This run uses the ASAP7 PDK with modified .lib files. The gates' delay, capacitance and power values were changed, so the results differ from those of the original ASAP7. The other PDK files (.lef, .gds, wire RC) are unchanged.

File: config.mk
export PLATFORM = asap7
export DESIGN_NAME = l1_d_cache_ctrl
export DESIGN_NICKNAME = d
export VERILOG_FILES = /design/src/rtl/l1_d_cache_ctrl.sv
export SDC_FILE = /design/constraint.sdc
export NUM_CORES = 1
export LEC_CHECK = 0
export ABC_AREA = 1
export BUFFER_PORTS_ARGS = -buffer_cell BUFx2_ASAP7_75t_R
export CORE_MARGIN = 0.75
export CORE_UTILIZATION = 40
export CORNER = TC
export DETAILED_ROUTE_END_ITERATION = 6
export PLACE_DENSITY_LB_ADDON = 0.15
export SYNTH_ARGS = -nofsm -noshare
export SYNTH_HDL_FRONTEND = slang
export SYNTH_SLANG_ARGS = --single-unit
export TC_NLDM_LIB_FILES = /design/modified/asap7sc7p5t_AO_RVT_TT_nldm_211120.lib /design/modified/asap7sc7p5t_INVBUF_RVT_TT_nldm_220122.lib /design/modified/asap7sc7p5t_OA_RVT_TT_nldm_211120.lib /design/modified/asap7sc7p5t_SIMPLE_RVT_TT_nldm_211120.lib /design/modified/asap7sc7p5t_SEQ_RVT_TT_nldm_220123.lib
export TNS_END_PERCENT = 100
File: constraint.sdc
# times in ps, capacitances in fF
create_clock -name clk -period 730 [get_ports clk]
set_clock_uncertainty 5 [all_clocks]
set_input_delay 73 -clock clk [delete_from_list [all_inputs] [get_ports clk]]
set_output_delay 73 -clock clk [all_outputs]
set_load 10 [all_outputs]
File: src/rtl/l1_d_cache_ctrl.sv
// L1 data-cache controller: tags, valid/dirty bits, round-robin replacement, write-back and refill sequencing.
// Defining L1D_PERF_CNT_EN adds saturating hit/miss/write-back counters on hit_cnt/miss_cnt/wb_cnt.
module l1_d_cache_ctrl #(
  parameter int unsigned TNUM  = 24,
  parameter int unsigned INUM  = 26 - TNUM,
  parameter int unsigned WAY   = 2,
  parameter int unsigned WBITS = $clog2(WAY)
) (
  input  logic             clk,
  input  logic             nrst,
  input  logic             read_C_L1,
  input  logic             write_C_L1,
  input  logic [31:0]      address_C_L1,
  output logic             ready_L1_C,
  output logic             read_L1_L2,
  output logic             write_L1_L2,
  output logic [31:0]      address_L1_L2,
  input  logic             ready_L2_L1,
  output logic [INUM-1:0]  index_C_L1,
  output logic [5:0]       offset,
  output logic [WBITS-1:0] way,
  output logic             refill,
  output logic             update
`ifdef L1D_PERF_CNT_EN
  ,
  output logic [31:0]      hit_cnt,
  output logic [31:0]      miss_cnt,
  output logic [31:0]      wb_cnt
`endif
);

  localparam int unsigned OFFW = 6;
  localparam int unsigned SETS = 1 << INUM;

  typedef enum logic [2:0] {
    S_IDLE,
    S_TAG,
    S_HIT,
    S_WB_RD,
    S_WB,
    S_FILL
  } state_e;

  state_e           state_q, state_d;
  logic [31:0]      addr_q, addr_d;
  logic             wr_q, wr_d;
  logic [WBITS-1:0] victim_q, victim_d;
  logic             ready_q, ready_d;
  logic             rd_l2_q, rd_l2_d;
  logic             wr_l2_q, wr_l2_d;
  logic [31:0]      l2_addr_q, l2_addr_d;
  logic [WBITS-1:0] way_q, way_d;
  logic             update_q, update_d;

  logic [TNUM-1:0]  tag_q [SETS][WAY];
  logic [WAY-1:0]   valid_q [SETS];
  logic [WAY-1:0]   dirty_q [SETS];
  logic [WBITS-1:0] rr_q [SETS];

  logic [TNUM-1:0]  req_tag;
  logic [INUM-1:0]  set_idx;
  logic             hit_any;
  logic             inv_found;
  logic [WBITS-1:0] hit_way;
  logic [WBITS-1:0] vict_way;
  logic             set_dirty;
  logic             clr_dirty;
  logic             adv_rr;
  logic             fill_en;

  assign req_tag = addr_q[31 -: TNUM];
  assign set_idx = addr_q[OFFW +: INUM];

  // Tag compare across the set; victim is the lowest invalid way, else the round-robin pointer.
  always_comb begin
    hit_any   = 1'b0;
    inv_found = 1'b0;
    hit_way   = '0;
    vict_way  = rr_q[set_idx];
    for (int unsigned w = 0; w < WAY; w++) begin
      if (valid_q[set_idx][w] && (tag_q[set_idx][w] == req_tag)) begin
        hit_any = 1'b1;
        hit_way = WBITS'(w);
      end
      if (!valid_q[set_idx][w] && !inv_found) begin
        inv_found = 1'b1;
        vict_way  = WBITS'(w);
      end
    end
  end

  // Next-state and registered-output logic.
  always_comb begin
    state_d   = state_q;
    addr_d    = addr_q;
    wr_d      = wr_q;
    victim_d  = victim_q;
    ready_d   = 1'b0;
    update_d  = 1'b0;
    rd_l2_d   = rd_l2_q;
    wr_l2_d   = wr_l2_q;
    l2_addr_d = l2_addr_q;
    way_d     = way_q;
    set_dirty = 1'b0;
    clr_dirty = 1'b0;
    adv_rr    = 1'b0;
    fill_en   = 1'b0;
    case (state_q)
      S_IDLE: begin
        if (read_C_L1 || write_C_L1) begin
          addr_d  = address_C_L1;
          wr_d    = write_C_L1;
          state_d = S_TAG;
        end
      end
      S_TAG: begin
        if (hit_any) begin
          way_d     = hit_way;
          ready_d   = 1'b1;
          update_d  = wr_q;
          set_dirty = wr_q;
          adv_rr    = 1'b1;
          state_d   = S_HIT;
        end else begin
          victim_d = vict_way;
          way_d    = vict_way;
          if (valid_q[set_idx][vict_way] && dirty_q[set_idx][vict_way]) begin
            state_d = S_WB_RD;
          end else begin
            rd_l2_d   = 1'b1;
            l2_addr_d = {req_tag, set_idx, 6'b0};
            state_d   = S_FILL;
          end
        end
      end
      S_HIT: begin
        state_d = S_IDLE;
      end
      S_WB_RD: begin
        wr_l2_d   = 1'b1;
        l2_addr_d = {tag_q[set_idx][victim_q], set_idx, 6'b0};
        state_d   = S_WB;
      end
      S_WB: begin
        if (ready_L2_L1) begin
          wr_l2_d   = 1'b0;
          clr_dirty = 1'b1;
          rd_l2_d   = 1'b1;
          l2_addr_d = {req_tag, set_idx, 6'b0};
          state_d   = S_FILL;
        end
      end
      S_FILL: begin
        if (ready_L2_L1) begin
          rd_l2_d = 1'b0;
          fill_en = 1'b1;
          state_d = S_TAG;
        end
      end
      default: state_d = S_IDLE;
    endcase
  end

  always_ff @(posedge clk) begin
    if (!nrst) begin
      state_q   <= S_IDLE;
      addr_q    <= '0;
      wr_q      <= 1'b0;
      victim_q  <= '0;
      ready_q   <= 1'b0;
      rd_l2_q   <= 1'b0;
      wr_l2_q   <= 1'b0;
      l2_addr_q <= '0;
      way_q     <= '0;
      update_q  <= 1'b0;
      for (int unsigned s = 0; s < SETS; s++) begin
        valid_q[s] <= '0;
        dirty_q[s] <= '0;
        rr_q[s]    <= '0;
      end
    end else begin
      state_q   <= state_d;
      addr_q    <= addr_d;
      wr_q      <= wr_d;
      victim_q  <= victim_d;
      ready_q   <= ready_d;
      rd_l2_q   <= rd_l2_d;
      wr_l2_q   <= wr_l2_d;
      l2_addr_q <= l2_addr_d;
      way_q     <= way_d;
      update_q  <= update_d;
      if (fill_en) begin
        valid_q[set_idx][victim_q] <= 1'b1;
        dirty_q[set_idx][victim_q] <= 1'b0;
      end
      if (clr_dirty) dirty_q[set_idx][victim_q] <= 1'b0;
      if (set_dirty) dirty_q[set_idx][hit_way] <= 1'b1;
      if (adv_rr) rr_q[set_idx] <= hit_way + WBITS'(1);
    end
  end

  // Tag storage needs no reset; a tag is only trusted behind its valid bit.
  always_ff @(posedge clk) begin
    if (nrst && fill_en) tag_q[set_idx][victim_q] <= req_tag;
  end

  assign ready_L1_C    = ready_q;
  assign read_L1_L2    = rd_l2_q;
  assign write_L1_L2   = wr_l2_q;
  assign address_L1_L2 = l2_addr_q;
  assign index_C_L1    = set_idx;
  assign offset        = addr_q[OFFW-1:0];
  assign way           = way_q;
  assign update        = update_q;
  // L2 fill data is only present in the ready cycle, so refill decodes it directly.
  assign refill        = (state_q == S_FILL) && ready_L2_L1;

`ifdef L1D_PERF_CNT_EN
  logic        retry_q;
  logic [31:0] hit_cnt_q, miss_cnt_q, wb_cnt_q;

  // retry_q marks the TAG visit that follows a refill so its hit is not counted again.
  always_ff @(posedge clk) begin
    if (!nrst) begin
      retry_q    <= 1'b0;
      hit_cnt_q  <= '0;
      miss_cnt_q <= '0;
      wb_cnt_q   <= '0;
    end else begin
      if ((state_q == S_FILL) && ready_L2_L1) retry_q <= 1'b1;
      else if (state_q == S_TAG) retry_q <= 1'b0;
      if ((state_q == S_TAG) && hit_any && !retry_q && (hit_cnt_q != '1))
        hit_cnt_q <= hit_cnt_q + 32'd1;
      if ((state_q == S_TAG) && !hit_any && (miss_cnt_q != '1))
        miss_cnt_q <= miss_cnt_q + 32'd1;
      if ((state_q == S_WB) && ready_L2_L1 && (wb_cnt_q != '1))
        wb_cnt_q <= wb_cnt_q + 32'd1;
    end
  end

  assign hit_cnt  = hit_cnt_q;
  assign miss_cnt = miss_cnt_q;
  assign wb_cnt   = wb_cnt_q;
`endif

endmodule

File: asap7_excerpts/config.mk
# Some lines of asap7/config.mk
# The design's config.mk overrides what is set with ?=.
export DONT_USE_CELLS          = *x1p*_ASAP7* *xp*_ASAP7*
export DONT_USE_CELLS          += SDF* ICG*
export IO_PLACER_H             ?= M4
export IO_PLACER_V             ?= M5
export PLACE_DENSITY ?= 0.60
export MIN_ROUTING_LAYER       ?= M2
export MIN_CLK_ROUTING_LAYER   ?= M4
export MAX_ROUTING_LAYER       ?= M7
File: asap7_excerpts/tech.lef
# Some lines of asap7/lef/asap7_tech_1x_201209.lef
LAYER M1
  TYPE ROUTING ;
  DIRECTION VERTICAL ;
  PITCH 0.036 ;
  WIDTH 0.018 ;
END M1
LAYER M2
  TYPE ROUTING ;
  DIRECTION HORIZONTAL ;
  WIDTH 0.018 ;
  PITCH 0.045 0.036 ;
END M2
LAYER M3
  TYPE ROUTING ;
  DIRECTION VERTICAL ;
  PITCH 0.036 ;
  WIDTH 0.018 ;
END M3
LAYER M4
  TYPE ROUTING ;
  DIRECTION HORIZONTAL ;
  PITCH 0.048 ;
  WIDTH 0.024 ;
END M4
LAYER M5
  TYPE ROUTING ;
  DIRECTION VERTICAL ;
  PITCH 0.048 ;
  WIDTH 0.024 ;
END M5
LAYER M6
  TYPE ROUTING ;
  DIRECTION HORIZONTAL ;
  PITCH 0.064 ;
  WIDTH 0.032 ;
END M6
LAYER M7
  TYPE ROUTING ;
  DIRECTION VERTICAL ;
  PITCH 0.064 ;
  WIDTH 0.032 ;
  TYPE ROUTING ;
  DIRECTION VERTICAL ;
END M7
# Some lines of asap7/lef/asap7sc7p5t_28_R_1x_220121a.lef
SITE asap7sc7p5t
  CLASS CORE ;
  SIZE 0.054 BY 0.270 ;
END asap7sc7p5t
File: asap7_excerpts/setRC.tcl
# Some lines of asap7/setRC.tcl
# kohm/um and fF/um, for estimates until the routed wires are extracted.
set_layer_rc -layer M2 -resistance 4.62311E-02 -capacitance 1.84542E-01
set_layer_rc -layer M3 -resistance 3.63251E-02 -capacitance 1.53955E-01
set_layer_rc -layer M4 -resistance 2.03083E-02 -capacitance 1.89434E-01
set_layer_rc -layer M5 -resistance 1.93005E-02 -capacitance 1.71593E-01
set_layer_rc -layer M6 -resistance 1.18619E-02 -capacitance 1.76146E-01
set_layer_rc -layer M7 -resistance 1.25311E-02 -capacitance 1.47030E-01
set_wire_rc -signal -resistance 3.23151E-02 -capacitance 1.73323E-01
set_wire_rc -clock -resistance 5.13971E-02 -capacitance 1.44549E-01
File: asap7_excerpts/modified/cells.lib
/* Modified .lib (not the original ASAP7 values) */
/* Excerpt of the modified library that the flow read. Cells: for some kinds of gate, the type with
   the most total area after synthesis of run 1. It also covers part of the worst setup path after
   synthesis of run 1. Some of that path's arcs have their delay table, with only the index points
   near the path's slews and loads. Of an arc's conditions, only those that set its delay on the
   path are kept. Further tables are examples, with their first few index points only. Units and
   nominal conditions, the same in each file, are given once. Everything else is left out. */
/* /design/modified/asap7sc7p5t_AO_RVT_TT_nldm_211120.lib (modified) */
library (asap7sc7p5t_AO_RVT_TT_nldm_211120) {
  delay_model : table_lookup;
  capacitive_load_unit (1,ff);
  leakage_power_unit : "1pW";
  time_unit : "1ps";
  voltage_unit : "1V";
  input_threshold_pct_fall : 50;
  input_threshold_pct_rise : 50;
  nom_voltage : 0.7;
  output_threshold_pct_fall : 50;
  output_threshold_pct_rise : 50;
  slew_lower_threshold_pct_fall : 10;
  slew_lower_threshold_pct_rise : 10;
  slew_upper_threshold_pct_fall : 90;
  slew_upper_threshold_pct_rise : 90;
  lu_table_template (delay_template_7x7_x1) {
    variable_1 : input_net_transition;
    variable_2 : total_output_net_capacitance;
  }
  cell (AO21x1_ASAP7_75t_R) {
    area : 0.08748;
    leakage_power () {
      value : 274.213;
    }
    pin (Y) {
      direction : output;
      function : "(A1 * A2) + (B)";
      timing () {
        related_pin : "A1";
        timing_sense : positive_unate;
        timing_type : combinational;
        cell_rise (delay_template_7x7_x1) {
          index_1 ("5, 10, 20");
          index_2 ("0.72, 1.44");
          values ( \
            "13.9677, 16.7091", \
            "14.8958, 17.6359", \
            "16.6006, 19.3436" \
          );
        }
      }
    }
    pin (A1) {
      direction : input;
      capacitance : 0.45038;
    }
    pin (A2) {
      direction : input;
      capacitance : 0.461716;
    }
    pin (B) {
      direction : input;
      capacitance : 0.462297;
    }
  }
}
/* /design/modified/asap7sc7p5t_INVBUF_RVT_TT_nldm_220122.lib (modified) */
library (asap7sc7p5t_INVBUF_RVT_TT_nldm_211120) {
  lu_table_template (delay_template_7x7_x1) {
    variable_1 : input_net_transition;
    variable_2 : total_output_net_capacitance;
  }
  power_lut_template (power_template_7x7_x1) {
    variable_1 : input_transition_time;
    variable_2 : total_output_net_capacitance;
  }
  cell (BUFx2_ASAP7_75t_R) {
    area : 0.0729;
    leakage_power () {
      value : 365.622;
    }
    pin (Y) {
      direction : output;
      function : "A";
      internal_power () {
        related_pin : "A";
        rise_power (power_template_7x7_x1) {
          index_1 ("5, 10, 20");
          index_2 ("1.44, 2.88, 5.76");
          values ( \
            "0.099062, 0.103799, 0.108077", \
            "0.0969844, 0.101328, 0.106173", \
            "0.0926598, 0.0954328, 0.0985433" \
          );
        }
      }
    }
    pin (A) {
      direction : input;
      capacitance : 0.470166;
    }
  }
  cell (BUFx6f_ASAP7_75t_R) {
    area : 0.1458;
    pin (Y) {
      direction : output;
      function : "A";
      timing () {
        related_pin : "A";
        timing_sense : positive_unate;
        timing_type : combinational;
        cell_rise (delay_template_7x7_x1) {
          index_1 ("5, 10, 20");
          index_2 ("5.76, 11.52");
          values ( \
            "12.1484, 15.1677", \
            "13.3738, 16.3974", \
            "15.7139, 18.7249" \
          );
        }
      }
    }
    pin (A) {
      direction : input;
      capacitance : 1.05853;
    }
  }
  cell (INVx1_ASAP7_75t_R) {
    area : 0.04374;
    leakage_power () {
      value : 76.7382;
    }
    pin (Y) {
      direction : output;
      function : "!A";
      timing () {
        related_pin : "A";
        timing_sense : negative_unate;
        timing_type : combinational;
        cell_rise (delay_template_7x7_x1) {
          index_1 ("5, 10, 20");
          index_2 ("0.72, 1.44");
          values ( \
            "4.3515, 6.19999", \
            "5.4806, 7.31802", \
            "7.30372, 9.61922" \
          );
        }
      }
    }
    pin (A) {
      direction : input;
      capacitance : 0.533138;
    }
  }
}
/* /design/modified/asap7sc7p5t_OA_RVT_TT_nldm_211120.lib (modified) */
library (asap7sc7p5t_OA_RVT_TT_nldm_211120) {
  lu_table_template (delay_template_7x7_x1) {
    variable_1 : input_net_transition;
    variable_2 : total_output_net_capacitance;
  }
  power_lut_template (power_template_7x7_x1) {
    variable_1 : input_transition_time;
    variable_2 : total_output_net_capacitance;
  }
  cell (OA21x2_ASAP7_75t_R) {
    area : 0.10206;
    leakage_power () {
      value : 247.173;
    }
    pin (Y) {
      direction : output;
      function : "(A1 * B) + (A2 * B)";
      internal_power () {
        related_pin : "B";
        when : "(!A1 * A2)";
        rise_power (power_template_7x7_x1) {
          index_1 ("5, 10");
          index_2 ("1.44, 2.88, 5.76");
          values ( \
            "0.0978302, 0.102558, 0.107354", \
            "0.0957446, 0.10033, 0.105249" \
          );
        }
      }
    }
    pin (A1) {
      direction : input;
      capacitance : 0.410466;
    }
    pin (A2) {
      direction : input;
      capacitance : 0.432819;
    }
    pin (B) {
      direction : input;
      capacitance : 0.423764;
    }
  }
  cell (OAI22x1_ASAP7_75t_R) {
    area : 0.1458;
    pin (Y) {
      direction : output;
      function : "(!A1 * !A2) + (!B1 * !B2)";
      timing () {
        related_pin : "B2";
        timing_sense : negative_unate;
        timing_type : combinational;
        when : "(A1 * A2 * !B1)";
        cell_rise (delay_template_7x7_x1) {
          index_1 ("5, 10, 20");
          index_2 ("1.44, 2.88");
          values ( \
            "8.25127, 11.3538", \
            "9.08331, 12.2085", \
            "10.8981, 13.9927" \
          );
        }
      }
    }
    pin (A1) {
      direction : input;
      capacitance : 0.792;
    }
    pin (A2) {
      direction : input;
      capacitance : 0.894068;
    }
    pin (B1) {
      direction : input;
      capacitance : 0.724274;
    }
    pin (B2) {
      direction : input;
      capacitance : 0.830125;
    }
  }
}
/* /design/modified/asap7sc7p5t_SIMPLE_RVT_TT_nldm_211120.lib (modified) */
library (asap7sc7p5t_SIMPLE_RVT_TT_nldm_211120) {
  lu_table_template (delay_template_7x7_x1) {
    variable_1 : input_net_transition;
    variable_2 : total_output_net_capacitance;
  }
  cell (AND3x1_ASAP7_75t_R) {
    area : 0.08748;
    leakage_power () {
      value : 155.17;
    }
    pin (Y) {
      direction : output;
      function : "(A * B * C)";
      timing () {
        related_pin : "A";
        timing_sense : positive_unate;
        timing_type : combinational;
        cell_rise (delay_template_7x7_x1) {
          index_1 ("5, 10, 20");
          index_2 ("0.72, 1.44, 2.88");
          values ( \
            "19.0558, 22.3465, 27.9742", \
            "20.1831, 23.515, 29.078", \
            "22.6766, 25.9127, 31.5305" \
          );
        }
      }
    }
    pin (A) {
      direction : input;
      capacitance : 0.424624;
    }
    pin (B) {
      direction : input;
      capacitance : 0.398171;
    }
    pin (C) {
      direction : input;
      capacitance : 0.397649;
    }
  }
  cell (NAND2x1_ASAP7_75t_R) {
    area : 0.08748;
    leakage_power () {
      value : 241.774;
    }
    pin (Y) {
      direction : output;
      function : "(!A) + (!B)";
      timing () {
        related_pin : "A";
        timing_sense : negative_unate;
        timing_type : combinational;
        cell_rise (delay_template_7x7_x1) {
          index_1 ("5, 10");
          index_2 ("0.72, 1.44");
          values ( \
            "10.3771, 13.3413", \
            "12.0925, 15.154" \
          );
        }
      }
    }
    pin (A) {
      direction : input;
      capacitance : 0.970379;
    }
    pin (B) {
      direction : input;
      capacitance : 0.970524;
    }
  }
  cell (NOR2x1_ASAP7_75t_R) {
    area : 0.08748;
    leakage_power () {
      value : 104.22;
    }
    pin (Y) {
      direction : output;
      function : "(!A * !B)";
      timing () {
        related_pin : "B";
        timing_sense : negative_unate;
        timing_type : combinational;
        cell_fall (delay_template_7x7_x1) {
          index_1 ("20, 40, 80");
          index_2 ("0.72, 1.44");
          values ( \
            "8.06065, 10.2355", \
            "10.542, 13.5063", \
            "13.93, 17.9127" \
          );
        }
      }
    }
    pin (A) {
      direction : input;
      capacitance : 0.901224;
    }
    pin (B) {
      direction : input;
      capacitance : 0.915462;
    }
  }
  cell (OR2x2_ASAP7_75t_R) {
    area : 0.08748;
    leakage_power () {
      value : 207.257;
    }
    pin (Y) {
      direction : output;
      function : "(A) + (B)";
      timing () {
        related_pin : "B";
        timing_sense : positive_unate;
        timing_type : combinational;
        cell_fall (delay_template_7x7_x1) {
          index_1 ("10, 20, 40, 80");
          index_2 ("1.44, 2.88");
          values ( \
            "13.4953, 15.4126", \
            "15.3002, 17.2178", \
            "18.629, 20.5755", \
            "23.3268, 25.3602" \
          );
        }
      }
    }
    pin (A) {
      direction : input;
      capacitance : 0.445911;
    }
    pin (B) {
      direction : input;
      capacitance : 0.458272;
    }
  }
  cell (TIELOx1_ASAP7_75t_R) {
    area : 0.04374;
    leakage_power () {
      value : 2.94695;
    }
    pin (L) {
      direction : output;
      function : "0";
    }
  }
  cell (XOR2x2_ASAP7_75t_R) {
    area : 0.16038;
    leakage_power () {
      value : 368.514;
    }
    pin (Y) {
      direction : output;
      function : "(A * !B) + (!A * B)";
      timing () {
        related_pin : "A";
        timing_sense : negative_unate;
        timing_type : combinational;
        when : "B";
        cell_fall (delay_template_7x7_x1) {
          index_1 ("10, 20, 40");
          index_2 ("1.44, 2.88");
          values ( \
            "18.852, 20.8955", \
            "20.738, 22.7731", \
            "23.4231, 25.4531" \
          );
        }
      }
    }
    pin (A) {
      direction : input;
      capacitance : 0.966879;
    }
    pin (B) {
      direction : input;
      capacitance : 1.02063;
    }
  }
}
/* /design/modified/asap7sc7p5t_SEQ_RVT_TT_nldm_220123.lib (modified) */
library (asap7sc7p5t_SEQ_RVT_TT_nldm_220123) {
  lu_table_template (delay_template_7x7) {
    variable_1 : input_net_transition;
    variable_2 : total_output_net_capacitance;
  }
  power_lut_template (passive_power_template_7x1) {
    variable_1 : input_transition_time;
  }
  cell (DFFHQNx1_ASAP7_75t_R) {
    area : 0.2916;
    leakage_power () {
      value : 590.424;
    }
    pin (QN) {
      direction : output;
      function : "IQN";
      timing () {
        related_pin : "CLK";
        timing_sense : non_unate;
        timing_type : rising_edge;
        cell_rise (delay_template_7x7) {
          index_1 ("5, 10");
          index_2 ("0.72, 1.44, 2.88");
          values ( \
            "36.1019, 39.854, 45.9651", \
            "37.4307, 41.1871, 47.2994" \
          );
        }
      }
    }
    pin (CLK) {
      direction : input;
      capacitance : 0.408273;
      internal_power () {
        when : "(!D * !QN)";
        fall_power (passive_power_template_7x1) {
          index_1 ("5, 10, 20");
          values ( \
            "0.539407, 0.536181, 0.530636" \
          );
        }
      }
    }
    pin (D) {
      direction : input;
      capacitance : 0.480587;
    }
    ff (IQN,IQNN) {
      clocked_on : "CLK";
      next_state : "!D";
    }
  }
}
The following results are with the modified .lib, not the original.
Cells and area after synthesis of run 1, for the excerpt's cell types:

Instances and area
* DFFHQNx1: number 282, area 82.231 sq um
* OA21x2: number 243, area 24.801 sq um
* BUFx2: number 333, area 24.276 sq um
* NOR2x1: number 229, area 20.033 sq um
* NAND2x1: number 227, area 19.858 sq um
* OAI22x1: number 44, area 6.415 sq um
* INVx1: number 141, area 6.167 sq um
* AO21x1: number 66, area 5.774 sq um
* BUFx6f: number 29, area 4.228 sq um
* OR2x2: number 30, area 2.624 sq um
* XOR2x2: number 6, area 0.962 sq um
* AND3x1: number 5, area 0.437 sq um
* TIELOx1: number 1, area 0.044 sq um
* types not in the excerpt (21): number 324, area 38.098 sq um
* total: number 1960, area 235.948 sq um

Slew, load and delay along the worst setup path after synthesis of run 1:

Ideal clock, no wire load.

* path type: flip-flop to flip-flop
* clock arrival at the launching flip-flop: 0.0 ps

Arc by arc
* DFFHQNx1: timing arc CLK->QN, edge in and out rise->rise, input transition 0.0 ps, fanout 1, load 1.06 fF, cell delay 36.5 ps, output arrival 36.5 ps
* BUFx6f: timing arc A->Y, edge in and out rise->rise, input transition 16.3 ps, fanout 10, load 9.62 fF, cell delay 16.9 ps, output arrival 53.4 ps
* BUFx3: timing arc A->Y, edge in and out rise->rise, input transition 13.1 ps, fanout 10, load 8.79 fF, cell delay 20.5 ps, output arrival 73.9 ps
* BUFx2: timing arc A->Y, edge in and out rise->rise, input transition 21.1 ps, fanout 10, load 7.84 fF, cell delay 25.6 ps, output arrival 99.4 ps
* OAI21x1: timing arc B->Y, edge in and out rise->fall, input transition 26.9 ps, fanout 1, load 0.82 fF, cell delay 7.7 ps, output arrival 107.2 ps
* OAI22x1: timing arc B2->Y, edge in and out fall->rise, input transition 8.3 ps, fanout 2, load 1.85 fF, cell delay 9.7 ps, output arrival 116.8 ps
* XOR2x2: timing arc A->Y, edge in and out rise->fall, input transition 15.5 ps, fanout 1, load 0.49 fF, cell delay 18.5 ps, output arrival 135.4 ps
* OR3x1: timing arc B->Y, edge in and out fall->fall, input transition 6.0 ps, fanout 1, load 0.49 fF, cell delay 14.8 ps, output arrival 150.2 ps
* OR3x1: timing arc B->Y, edge in and out fall->fall, input transition 5.8 ps, fanout 2, load 1.71 fF, cell delay 18.1 ps, output arrival 168.3 ps
* NOR2x1: timing arc A->Y, edge in and out fall->rise, input transition 10.4 ps, fanout 2, load 1.16 fF, cell delay 8.9 ps, output arrival 177.2 ps
* OAI21x1: timing arc A2->Y, edge in and out rise->fall, input transition 11.0 ps, fanout 7, load 5.22 fF, cell delay 12.3 ps, output arrival 189.5 ps
* OR2x2: timing arc B->Y, edge in and out fall->fall, input transition 21.6 ps, fanout 2, load 1.41 fF, cell delay 15.5 ps, output arrival 205.1 ps
* OAI21x1: timing arc A2->Y, edge in and out fall->rise, input transition 6.3 ps, fanout 7, load 4.85 fF, cell delay 14.7 ps, output arrival 219.8 ps
* NOR2x1: timing arc B->Y, edge in and out rise->fall, input transition 28.1 ps, fanout 2, load 1.16 fF, cell delay 10.6 ps, output arrival 230.4 ps
* OR2x2: timing arc B->Y, edge in and out fall->fall, input transition 10.8 ps, fanout 1, load 0.70 fF, cell delay 12.7 ps, output arrival 243.0 ps
* OAI21x1: timing arc A2->Y, edge in and out fall->rise, input transition 4.9 ps, fanout 1, load 0.48 fF, cell delay 5.1 ps, output arrival 248.2 ps

* data arrival time: 248.2 ps
* data required time: 713.6 ps
* path slack: 465.4 ps

The following results are with the modified .lib, not the original.
==> results of run 1 <==
==> synth_stat cells, drive strengths merged <==
cell and number:
OR4 1, AND2 3, OR2 30, OA31 2, OA22 1, AOI21 12
NOR3 4, XOR2 8, OAI21 196, AOI211 2, OA211 43, AO21 66
NAND2 228, TIELO 1, NOR2 230, OR3 27, AO221 1, AND3 5
OA21 243, BUF 383, DFFHQN 282, OAI22 44, INV 145, AO22 3
==> worst max-delay path by stage <==
stage	endpoint	cells past startpoint
2_1_floorplan	dirty_q[0][0]	15
3_3_place_gp	address_L1_L2[19]	17
3_5_place_dp	address_L1_L2[22]	17
4_1_cts	address_L1_L2[22]	17
5_1_grt	address_L1_L2[22]	17
6_report	address_L1_L2[22]	17
==> flip-flops by register name, summed over array words and instances (netlist names), named ones only <==
name / cells
update: 1
state_q: 3
ready_L1_C: 1
dirty_q: 8
valid_q: 8
wr_q: 1
rr_q: 4
addr_q: 32
read_L1_L2: 1
write_L1_L2: 1
way: 1
victim_q: 1
address_L1_L2: 26
tag_q: 192
==> layout by cell type (no fill, tap or decap), types with 3 or more instances in the layout <==
cell type / instances
OR3x1: 27
XOR2x2: 6
BUFx2: 81
AOI21x1: 12
NOR2x1: 229
OAI21x1: 196
TIELOx1: 6
BUFx3: 12
AO22x1: 3
NOR3x1: 4
BUFx16f: 17
INVx3: 5
NAND2x1: 227
OR2x2: 30
AO21x1: 66
INVx1: 141
OAI22x1: 44
BUFx8: 5
OA211x2: 43
DFFHQNx1: 280
OA21x2: 243
AND3x1: 5
AND2x2: 3
==> layer usage <==
metal | routed length, um | vias to the layer above
M4 | 334 | 61
M2 | 2330 | 7904
M7 | 0 | -
M5 | 62 | 0
M6 | 0 | 0
M3 | 2250 | 593
M1 | - | 5566
==> cells by family (layout without fill, tap and decap cells) <==
kind of cell | Yosys count | count (layout) | synth area share, %
other | 1 | 6 | 0.0185
AND/OR/NAND/NOR | 528 | 528 | 19.8
flip-flops | 282 | 282 | 34.9
AO/OA/AOI/OAI | 613 | 613 | 28.7
XOR/XNOR | 8 | 8 | 0.556
buffers and inverters | 528 | 269 | 16.1
==> power groups by stage <==
stage	combinational [W]	sequential (W)	clock (W)
5_1_grt	0.000303	0.000574	0.000291
6_report	0.000284	0.000571	0.000273
3_5_place_dp	0.000284	0.000580	0
3_3_place_gp	0.000283	0.000581	0
2_1_floorplan	0.000297	0.000566	0
4_1_cts	0.000285	0.000571	0.000279
==> critical path: cells and delay by family (launching register included) <==
family	cells	cell delay, ps
buffers and inverters	4	145
and+or+nand+nor	6	69
DFF	1	83
AOI/OAI and AO/OA	7	91
==> layout make-up <==
class,count,area share (%)
tap,178,2.31
timing repair buffer,90,3.07
multi-input combinational,1149,51.5
clock buffer,29,3.16
inverter,145,2.88
tie,6,0.117
sequential,282,36.6
clock inverter,5,0.292
==> through the flow <==
step	area, sq um	setup slack (ps)
2_1_floorplan	236	465
3_3_place_gp	217	283
3_5_place_dp	217	280
4_1_cts	224	277
5_1_grt	224	239
6_report	224	264
==> key figures, run 1 <==
Pwr
  • PD cells: between 5000 and 6000 nW/um^2
  • Internal power: 0.000741 W
  • Switch Pwr: between 0.0003 and 0.0004 W
  • Peak supply drop: roughly 0.0015 V
  • Flop pwr share: 50.6%
  • Net Sw Frac: between 30% and 40%
  • Total Power: between 0.001 and 0.0015 W
  • Gate power share: about 25%
  • Power share of the clock group: 24.2%
  • Pleak: about 410 nW

Timing
  • Post-route minimum period: about 470 ps
  • Worst Tran Pin Value: 250 ps
  • Fin. max-slew vios: 0
  • F_max: about 2.1 GHz
  • RSZ-0062 raised after global routing: false
  • Setup violators final: 0
  • Hold Fails Final Rpt: 0
  • Relative slew slack: 21.8%
  • Setup TNS Final: 0 ps
  • Hold slack: 23.5 ps
  • Tcrit/Tclk final: a little under two thirds

Floorplan
  • Effective utilization at floorplan: approximately two fifths
  • FP Rows: between 80 and 90
  • I/O pin count: 83
  • Die Wd: between 20 and 30 um
  • Core Area: 583 sq um
  • Die ar.: between 600 and 700 sq um
  • DIE HEIGHT: ~26 um

Synth
  • Yosys cell types: 34
  • Yosys top cell by area: DFFHQNx1
  • Post-synthesis cell count: between 1500 and 2000
  • Seq/Total Area, Yosys: 34.9%
  • Synth Cell Area: 236 sq um
  • Ys Warns: 1
  • Syn Area/Cell: between 0.1 and 0.15 sq um
  • Flops & latches, synth: 282
  • Top post-synthesis cells by area: DFFHQNx1 (35%), OA21x2 (11%), BUFx2 (10%)
  • Post-synth top area share: around a third

Finish
  • Final core utilization: between 30% and 40%
  • Number of diodes: 0
  • Layout Nets: roughly 1700
  • Multi-input gate area: 116 sq um
  • Share of cells above drive strength 1: roughly 27%
  • Filler instances: 2842
  • Post-Layout Cell Count: approximately 1900
  • Sequential cell area: about 82 sq um
  • P&R area growth vs syn: -4.86%

Global route
  • M3 Usage GRT: ~17%
  • First-pass GRT wire length: 7510 um
  • Total GRT Usage: under 10%
  • Grt ovf: 0
  • Vias in the first global route: 12600
  • GR peak layer: M2
  • Routing usage on M4: under 10%
  • M2 Use GR: around a quarter
  • Pin count of the biggest net entering global routing: 76

Critical path
  • Worst R2R Path Depth: 17
  • Reg-to-reg endpoint: address_L1_L2[22]
  • Critical path, cell by cell: INVx3, BUFx6f, NOR2x1, OAI22x1, NOR2x1, OAI22x1, OR2x2, NOR2x1, NAND2x2, NOR2x2, INVx2, OAI21x1, OAI21x1, OAI21x1, INVx3, OA21x2, OA21x2
  • Reg2Reg Setup Slack: between 200 and 300 ps
  • Worst EP arrival: about 500 ps
  • CP peak stage delay: about 83 ps
  • CP endpoint kind: flop
  • Crit Path Category: reg -> reg
  • Worst EP required: between 700 and 800 ps
  • Critical path fanouts, max: a little under 70
  • Crit path launch type: flop
  • CP max stage cell: DFFHQNx2

Routing
  • Wire length per cell: roughly 2.6 um
  • Detailed-route via count: between 10000 and 15000
  • Post-Route WL: 4980 um
  • Iter 0 DRT Violations: approximately 240
  • Via/cell ratio: roughly 7.5
  • DRT Pass-1 Iters: 4
  • DRC: 0
  • Post-DRT Antenna Nets: 0

Clock network
  • # hold bufs at CTS: 0
  • Bufs on Longest Clock Path: 3
  • H-Tree Depth: 1
  • CTS tree: built
  • Worst-Skew Late Latency: ~60 ps
  • Clk sinks: approximately 280
  • Clock root buffer: BUFx8
  • PostCTS Resize Cnt: 0
  • Post-CTS Setup Bufs: 0
  • CTS buffer count: 19
  • CTS clk-pin slew, worst paths: 11 ps

Min path
  • Worst hold path class: in -> reg
  • Min-delay src: address_C_L1[16]
  • Cell depth of the worst min-delay path: 2
  • Hold Path Sink: addr_q[16]

Place
  • Placer congestion estimate: 0.558
  • Final HPWL DP: ~3200 um
  • Port-buffer cells: 76
  • DP Cell Count: 1850

Run status
  • Outcome: completed

Run
  • Max Cap Viol: 0
(Power assumes the default switching activity.)
==> run 2, diff against run 1 <==
==> constraint.sdc (replaced) <==
# times in ps, capacitances in fF
create_clock -name clk -period 450 [get_ports clk]
set_clock_uncertainty 5 [all_clocks]
set_input_delay 45 -clock clk [delete_from_list [all_inputs] [get_ports clk]]
set_output_delay 45 -clock clk [all_outputs]
set_load 10 [all_outputs]
The following results are with the modified .lib, not the original.
==> key figures, run 2 (synthesized netlist as in run 1, its figures left out) <==
Critical path
  • CP Capture Point: address_L1_L2[15]
  • Worst EP required: ~490 ps
  • Crit path launch type: flop
  • CP endpoint kind: flop
  • Reg-to-reg endpoint: address_L1_L2[15]
  • Critical path fanouts, max: 54
  • Crit Path Category: reg -> reg
  • Worst EP arrival: just over 400 ps
  • Reg2Reg Setup Slack: 75 ps
  • Worst R2R Path Depth: 17

Timing
  • Hold Fails Final Rpt: 0
  • RSZ-0062 raised after global routing: false
  • Fin. max-slew vios: 0
  • Setup violators final: 0
  • Post-route minimum period: around 370 ps
  • Relative slew slack: between 50% and 60%
  • Setup TNS Final: 0 ps
  • Worst Tran Pin Value: ~160 ps
  • Worst setup slack after layout: 75.3 ps
  • Tcrit/Tclk final: 83.3%
  • F_max: 2.67 GHz

Finish
  • Layout Nets: between 1500 and 2000
  • Most frequent cells in the layout: DFFHQNx1 (280), OA21x2 (243), NOR2x1 (229)
  • Final core utilization: about two fifths
  • Number of diodes: 0
  • Most flop-heavy register: tag_q
  • Sequential cell area: a little over 80 sq um
  • Post-Layout Cell Count: between 1500 and 2000
  • Share of cells above drive strength 1: approximately 29%
  • Max reg flops: 192
  • Multi-input gate area: around 120 sq um
  • Most common cell after layout, fill and taps aside: DFFHQNx1
  • Filler instances: about 2800
  • P&R area growth vs syn: -3.50%

Global route
  • Grt ovf: 0
  • First-pass GRT wire length: 7500 um
  • Pin count of the biggest net entering global routing: approximately 110
  • Total GRT Usage: ~9%
  • Vias in the first global route: approximately 13000

Clock network
  • H-Tree Depth: 1
  • Post-CTS Setup Bufs: 0
  • Clock root buffer: BUFx8
  • Bufs on Longest Clock Path: 3
  • CTS clk-pin slew, worst paths: roughly 11 ps
  • Clk sinks: around 280
  • PostCTS Resize Cnt: 0
  • CTS tree: built
  • Worst-Skew Late Latency: slightly below 60 ps
  • CTS buffer count: 18

Place
  • Post-Place Setup Slack: between 80 and 90 ps
  • Placer congestion estimate: 0.552
  • Port-buffer cells: between 70 and 80
  • DP Cell Count: 1857
  • Final HPWL DP: between 3000 and 4000 um

Run
  • Max Cap Viol: 0

Routing
  • DRT Pass-1 Iters: 3
  • Wire length per cell: around 2.6 um
  • Detailed-route via count: between 10000 and 15000
  • Iter 0 DRT Violations: between 150 and 200
  • Via/cell ratio: approximately 7.4
  • DRC: 0
  • Post-DRT Antenna Nets: 0
  • Post-Route WL: 5000 um

Floorplan
  • Die Wd: approximately 26 um
  • I/O pin count: 83
  • Die ar.: 665 sq um
  • Core Area: 583 sq um
  • Effective utilization at floorplan: 40.5%
  • DIE HEIGHT: roughly 26 um
  • FP Rows: about 90

Pwr
  • Peak supply drop: about 0.0024 V
  • Total Power: around 0.0018 W
  • PD cells: between 7000 and 8000 nW/um^2
  • Pleak: about 430 nW

Run status
  • Outcome: completed

Min path
  • Worst hold path class: in -> reg
[run 2: cell types whose count changed in the layout (fill, tap and decap cells not counted), moves of 2 or more]
cell / delta
BUFx6f: +5
BUFx8: +2
INVx3: -2
BUFx2: +32
BUFx3: +2
[run 2: timing repair]
| item | in CTS | in global routing |
|---|---|---|
| endpoints found under the hold margin | 33 | 0 |
| hold buffers | 33 | 0 |
| endpoints found under the setup margin | 0 | 0 |
[run 2: metrics by stage]
stage | area, sq um | hold slack (ps)
3_3_place_gp | 218 | 29.2
6_report | 228 | 7.16
3_5_place_dp | 218 | 29.6
5_1_grt | 228 | 3.68
2_1_floorplan | 236 | 28.4
4_1_cts | 228 | 2.46
[run 2: final cells by class]
class | instances | share of cell area, %
Inverter | 145 | 2.84
Sequential cell | 282 | 36.1
Multi-Input combinational cell | 1149 | 50.8
Clock buffer | 30 | 3.19
Tap cell | 178 | 2.28
Timing Repair Buffer | 130 | 4.48
Clock inverter | 2 | 0.173
Tie cell | 6 | 0.115
[run 2: worst min path at each step]
stage                     start       endpoint  slack, ps  depth (start not counted)
4_1_cts        address_C_L1[16]     addr_q[16]          2                          3
2_1_floorplan     dirty_q[1][0]  dirty_q[1][0]         28                          1
3_3_place_gp      dirty_q[1][0]  dirty_q[1][0]         29                          1
3_5_place_dp      dirty_q[1][0]  dirty_q[1][0]         30                          1
6_report              read_C_L1           wr_q          7                          4
5_1_grt        address_C_L1[18]     addr_q[18]          4                          3
[run 2: layer usage]
layer,global-route usage (%),routed length (um),vias to the layer above
M2,22.8,2310,7956
M4,1.77,301,54
M7,0,0,-
M1,-,-,5643
M6,0,0,0
M3,17.7,2340,528
M5,1.04,57,0
[run 2: power by group]
group          switching, W  internal (W)
combinational      0.000299      0.000166
sequential        0.0000753      0.000847
clock              0.000242      0.000191
total              0.000617       0.00120
[run 2: worst max-delay path, stage by stage (launching register included)]
cell	delay, ps
DFFHQNx2	78
INVx5	45
OAI21x1	16
OAI22x1	9
NOR2x1	7
OAI21x1	7
INVx1	6
NAND2x1	13
NOR2x1	13
NAND2x2	18
NOR2x2	11
INVx2	6
OAI21x1	7
OAI21x1	11
OAI21x1	27
INVx3	27
OA21x2	16
OA21x2	11
==> run 3, diff against run 2 <==
==> constraint.sdc (replaced) <==
# times in ps, capacitances in fF
create_clock -name clk -period 328 [get_ports clk]
set_clock_uncertainty 5 [all_clocks]
set_input_delay 32.8 -clock clk [delete_from_list [all_inputs] [get_ports clk]]
set_output_delay 32.8 -clock clk [all_outputs]
set_load 10 [all_outputs]
The following results are with the modified .lib, not the original.
==> key figures, run 3 (synthesized netlist as in run 1, its figures left out) <==
Clock network
  • CTS clk-pin slew, worst paths: 13 ps
  • Clk sinks: 282
  • CTS tree: built
  • Bufs on Longest Clock Path: 3
  • H-Tree Depth: 1
  • Worst-Skew Late Latency: around 60 ps
  • Clock root buffer: BUFx8
  • CTS buffer count: 18

Finish
  • Max reg flops: ~190
  • Filler instances: between 2000 and 3000
  • Layout Nets: roughly 1800
  • Most common cell after layout, fill and taps aside: DFFHQNx1
  • Most flop-heavy register: tag_q
  • Multi-input gate area: approximately 120 sq um
  • Final Instance Area: between 200 and 250 sq um
  • P&R area growth vs syn: -0.840%
  • Most frequent cells in the layout: DFFHQNx1 (280), OA21x2 (243), NOR2x1 (229)
  • Sequential cell area: 82.3 sq um
  • Share of cells above drive strength 1: 31.2%
  • Number of diodes: 0
  • Post-Layout Cell Count: 1989

Critical path
  • Largest delay share family, worst path: simple AND/OR/NAND/NOR gates
  • CP endpoint kind: flop
  • CP peak stage delay: roughly 51 ps
  • Crit Path Category: reg -> reg
  • CP max stage cell: DFFHQNx2
  • Most common cell on crit path: OAI21x1
  • Critical path, cell by cell: BUFx6f, BUFx12f, OAI21x1, NOR2x1, OAI21x1, OAI21x1, OR2x2, OR2x2, NOR2x1, NAND2x1, NOR2x1, OAI21x1, OR2x2, OAI21x1, NOR2x1, OR2x2, OAI21x1
  • Worst EP required: about 370 ps
  • Buf+Inv Stages, Crit Path: 2
  • Worst EP arrival: 371 ps
  • Crit path launch type: flop
  • Critical path fanouts, max: 39

Floorplan
  • Die Wd: around 26 um
  • DIE HEIGHT: between 20 and 30 um
  • I/O pin count: 83
  • Die ar.: ~660 sq um
  • Core Area: approximately 580 sq um
  • Effective utilization at floorplan: 40.5%
  • FP Rows: approximately 90

Min path
  • Worst hold path class: in -> reg

Run
  • Max Cap Viol: 0

Place
  • Placer congestion estimate: ~0.55
  • Placed inst area: 221 sq um
  • Final HPWL DP: 3490 um
  • DP Cell Count: between 1500 and 2000
  • Port-buffer cells: 76

Pwr
  • Net Sw Frac: about 34%
  • PD cells: between 10000 and 15000 nW/um^2
  • Flop pwr share: 49.8%
  • Switch Pwr: around 0.00086 W
  • Pleak: about 450 nW
  • Gate power share: around a quarter
  • Power share of the clock group: between 20% and 30%
  • Internal power: 0.00166 W
  • Peak supply drop: ~0.0040 V

Routing
  • Routed wl M4: 313 um
  • DRC: 0
  • Post-DRT Antenna Nets: 0
  • Post-Route WL: ~5100 um
  • WL M2: 2380 um
  • Wire length per cell: roughly 2.6 um
  • Via/cell ratio: 7.41
  • Detailed-route via count: between 10000 and 15000
  • Iter 0 DRT Violations: 216
  • Detail Route M3 WL: 2360 um
  • DRT Pass-1 Iters: 4

Global route
  • Pin count of the biggest net entering global routing: 72
  • Total GRT Usage: a little under a tenth
  • First-pass GRT wire length: ~7600 um
  • Vias in the first global route: 13000
  • Grt ovf: 0

Timing
  • Worst Tran Pin Value: roughly 130 ps
  • Fin. max-slew vios: 0
  • RSZ-0062 raised after global routing: false
  • Relative slew slack: around three fifths
  • F_max: between 3 and 4 GHz
  • Hold Fails Final Rpt: 0
  • Tcrit/Tclk final: between 90% and 100%
  • Setup TNS Final: 0 ps
  • Post-route minimum period: around 330 ps
  • Setup violators final: 0

Run status
  • Outcome: completed
run 3: layer usage:
| metal | up-vias | share of wire, % | track usage [%] |
|---|---|---|---|
| M7 | - | 0 | 0 |
| M6 | 0 | 0 | 0 |
| M5 | 0 | 1.2 | 1.09 |
| M4 | 52 | 6.1 | 1.75 |
| M3 | 544 | 46 | 17.7 |
| M2 | 8357 | 47 | 23.7 |
| M1 | 5777 | - | - |
run 3: cell type report:
type,count,area share [%]
tie,6,0.112
inverter,145,2.77
timing repair buffer,197,7.10
sequential,282,35.2
tap,178,2.22
clock buffer,29,3.11
multi-input combinational,1149,49.4
clock inverter,3,0.0935
run 3: path summary, 6_finish.rpt:
| check | slack (ps) | cells after the start | from | endpoint |
|---|---|---|---|---|
| worst max-delay path | 1 | 17 | flop | dirty_q[0][0] |
| worst min-delay path | 7 | 5 | read_C_L1 | state_q[0] |
| worst max register to register | 1 | 17 | flop | dirty_q[0][0] |
| worst min register to register | 30 | 1 | dirty_q[1][0] | dirty_q[1][0] |
run 3: power groups by stage:
stage | logic, W | clock network (W) | registers, W
floorplan | 0.000661 | 0 | 0.00126
global placement | 0.000654 | 0 | 0.00128
detailed placement | 0.000656 | 0 | 0.00128
CTS | 0.000668 | 0.000612 | 0.00126
global route | 0.000712 | 0.000642 | 0.00126
finish | 0.000669 | 0.000597 | 0.00126
run 3: what timing repair did:
item                                    4_1_cts  5_1_grt
hold buffers                                 68        0
setup buffers                                 0        2
endpoints found under the hold margin        37        0
endpoints found under the setup margin        0       34
gates resized for setup                       0        8
run 3: metrics by stage:
| step | setup WS (ps) | util, % | hold WS, ps | power (W) |
|---|---|---|---|---|
| 4_1_cts | 12.5 | 40.0 | 3.40 | 0.00254 |
| 6_report | 0.964 | 40.2 | 7.43 | 0.00252 |
| 2_1_floorplan | 63.4 | - | 28.4 | 0.00192 |
| 3_5_place_dp | 13.9 | 37.9 | 29.9 | 0.00194 |
| 5_1_grt | 2.35 | 40.2 | 4.00 | 0.00262 |
| 3_3_place_gp | 16.7 | 37.9 | 29.7 | 0.00193 |
run 3: tightest hold or removal path, cell delays in order:
cell and delay, ps:
BUFx2 11, NOR2x1 5, AO21x1 13, INVx1 3, OA211x2 16
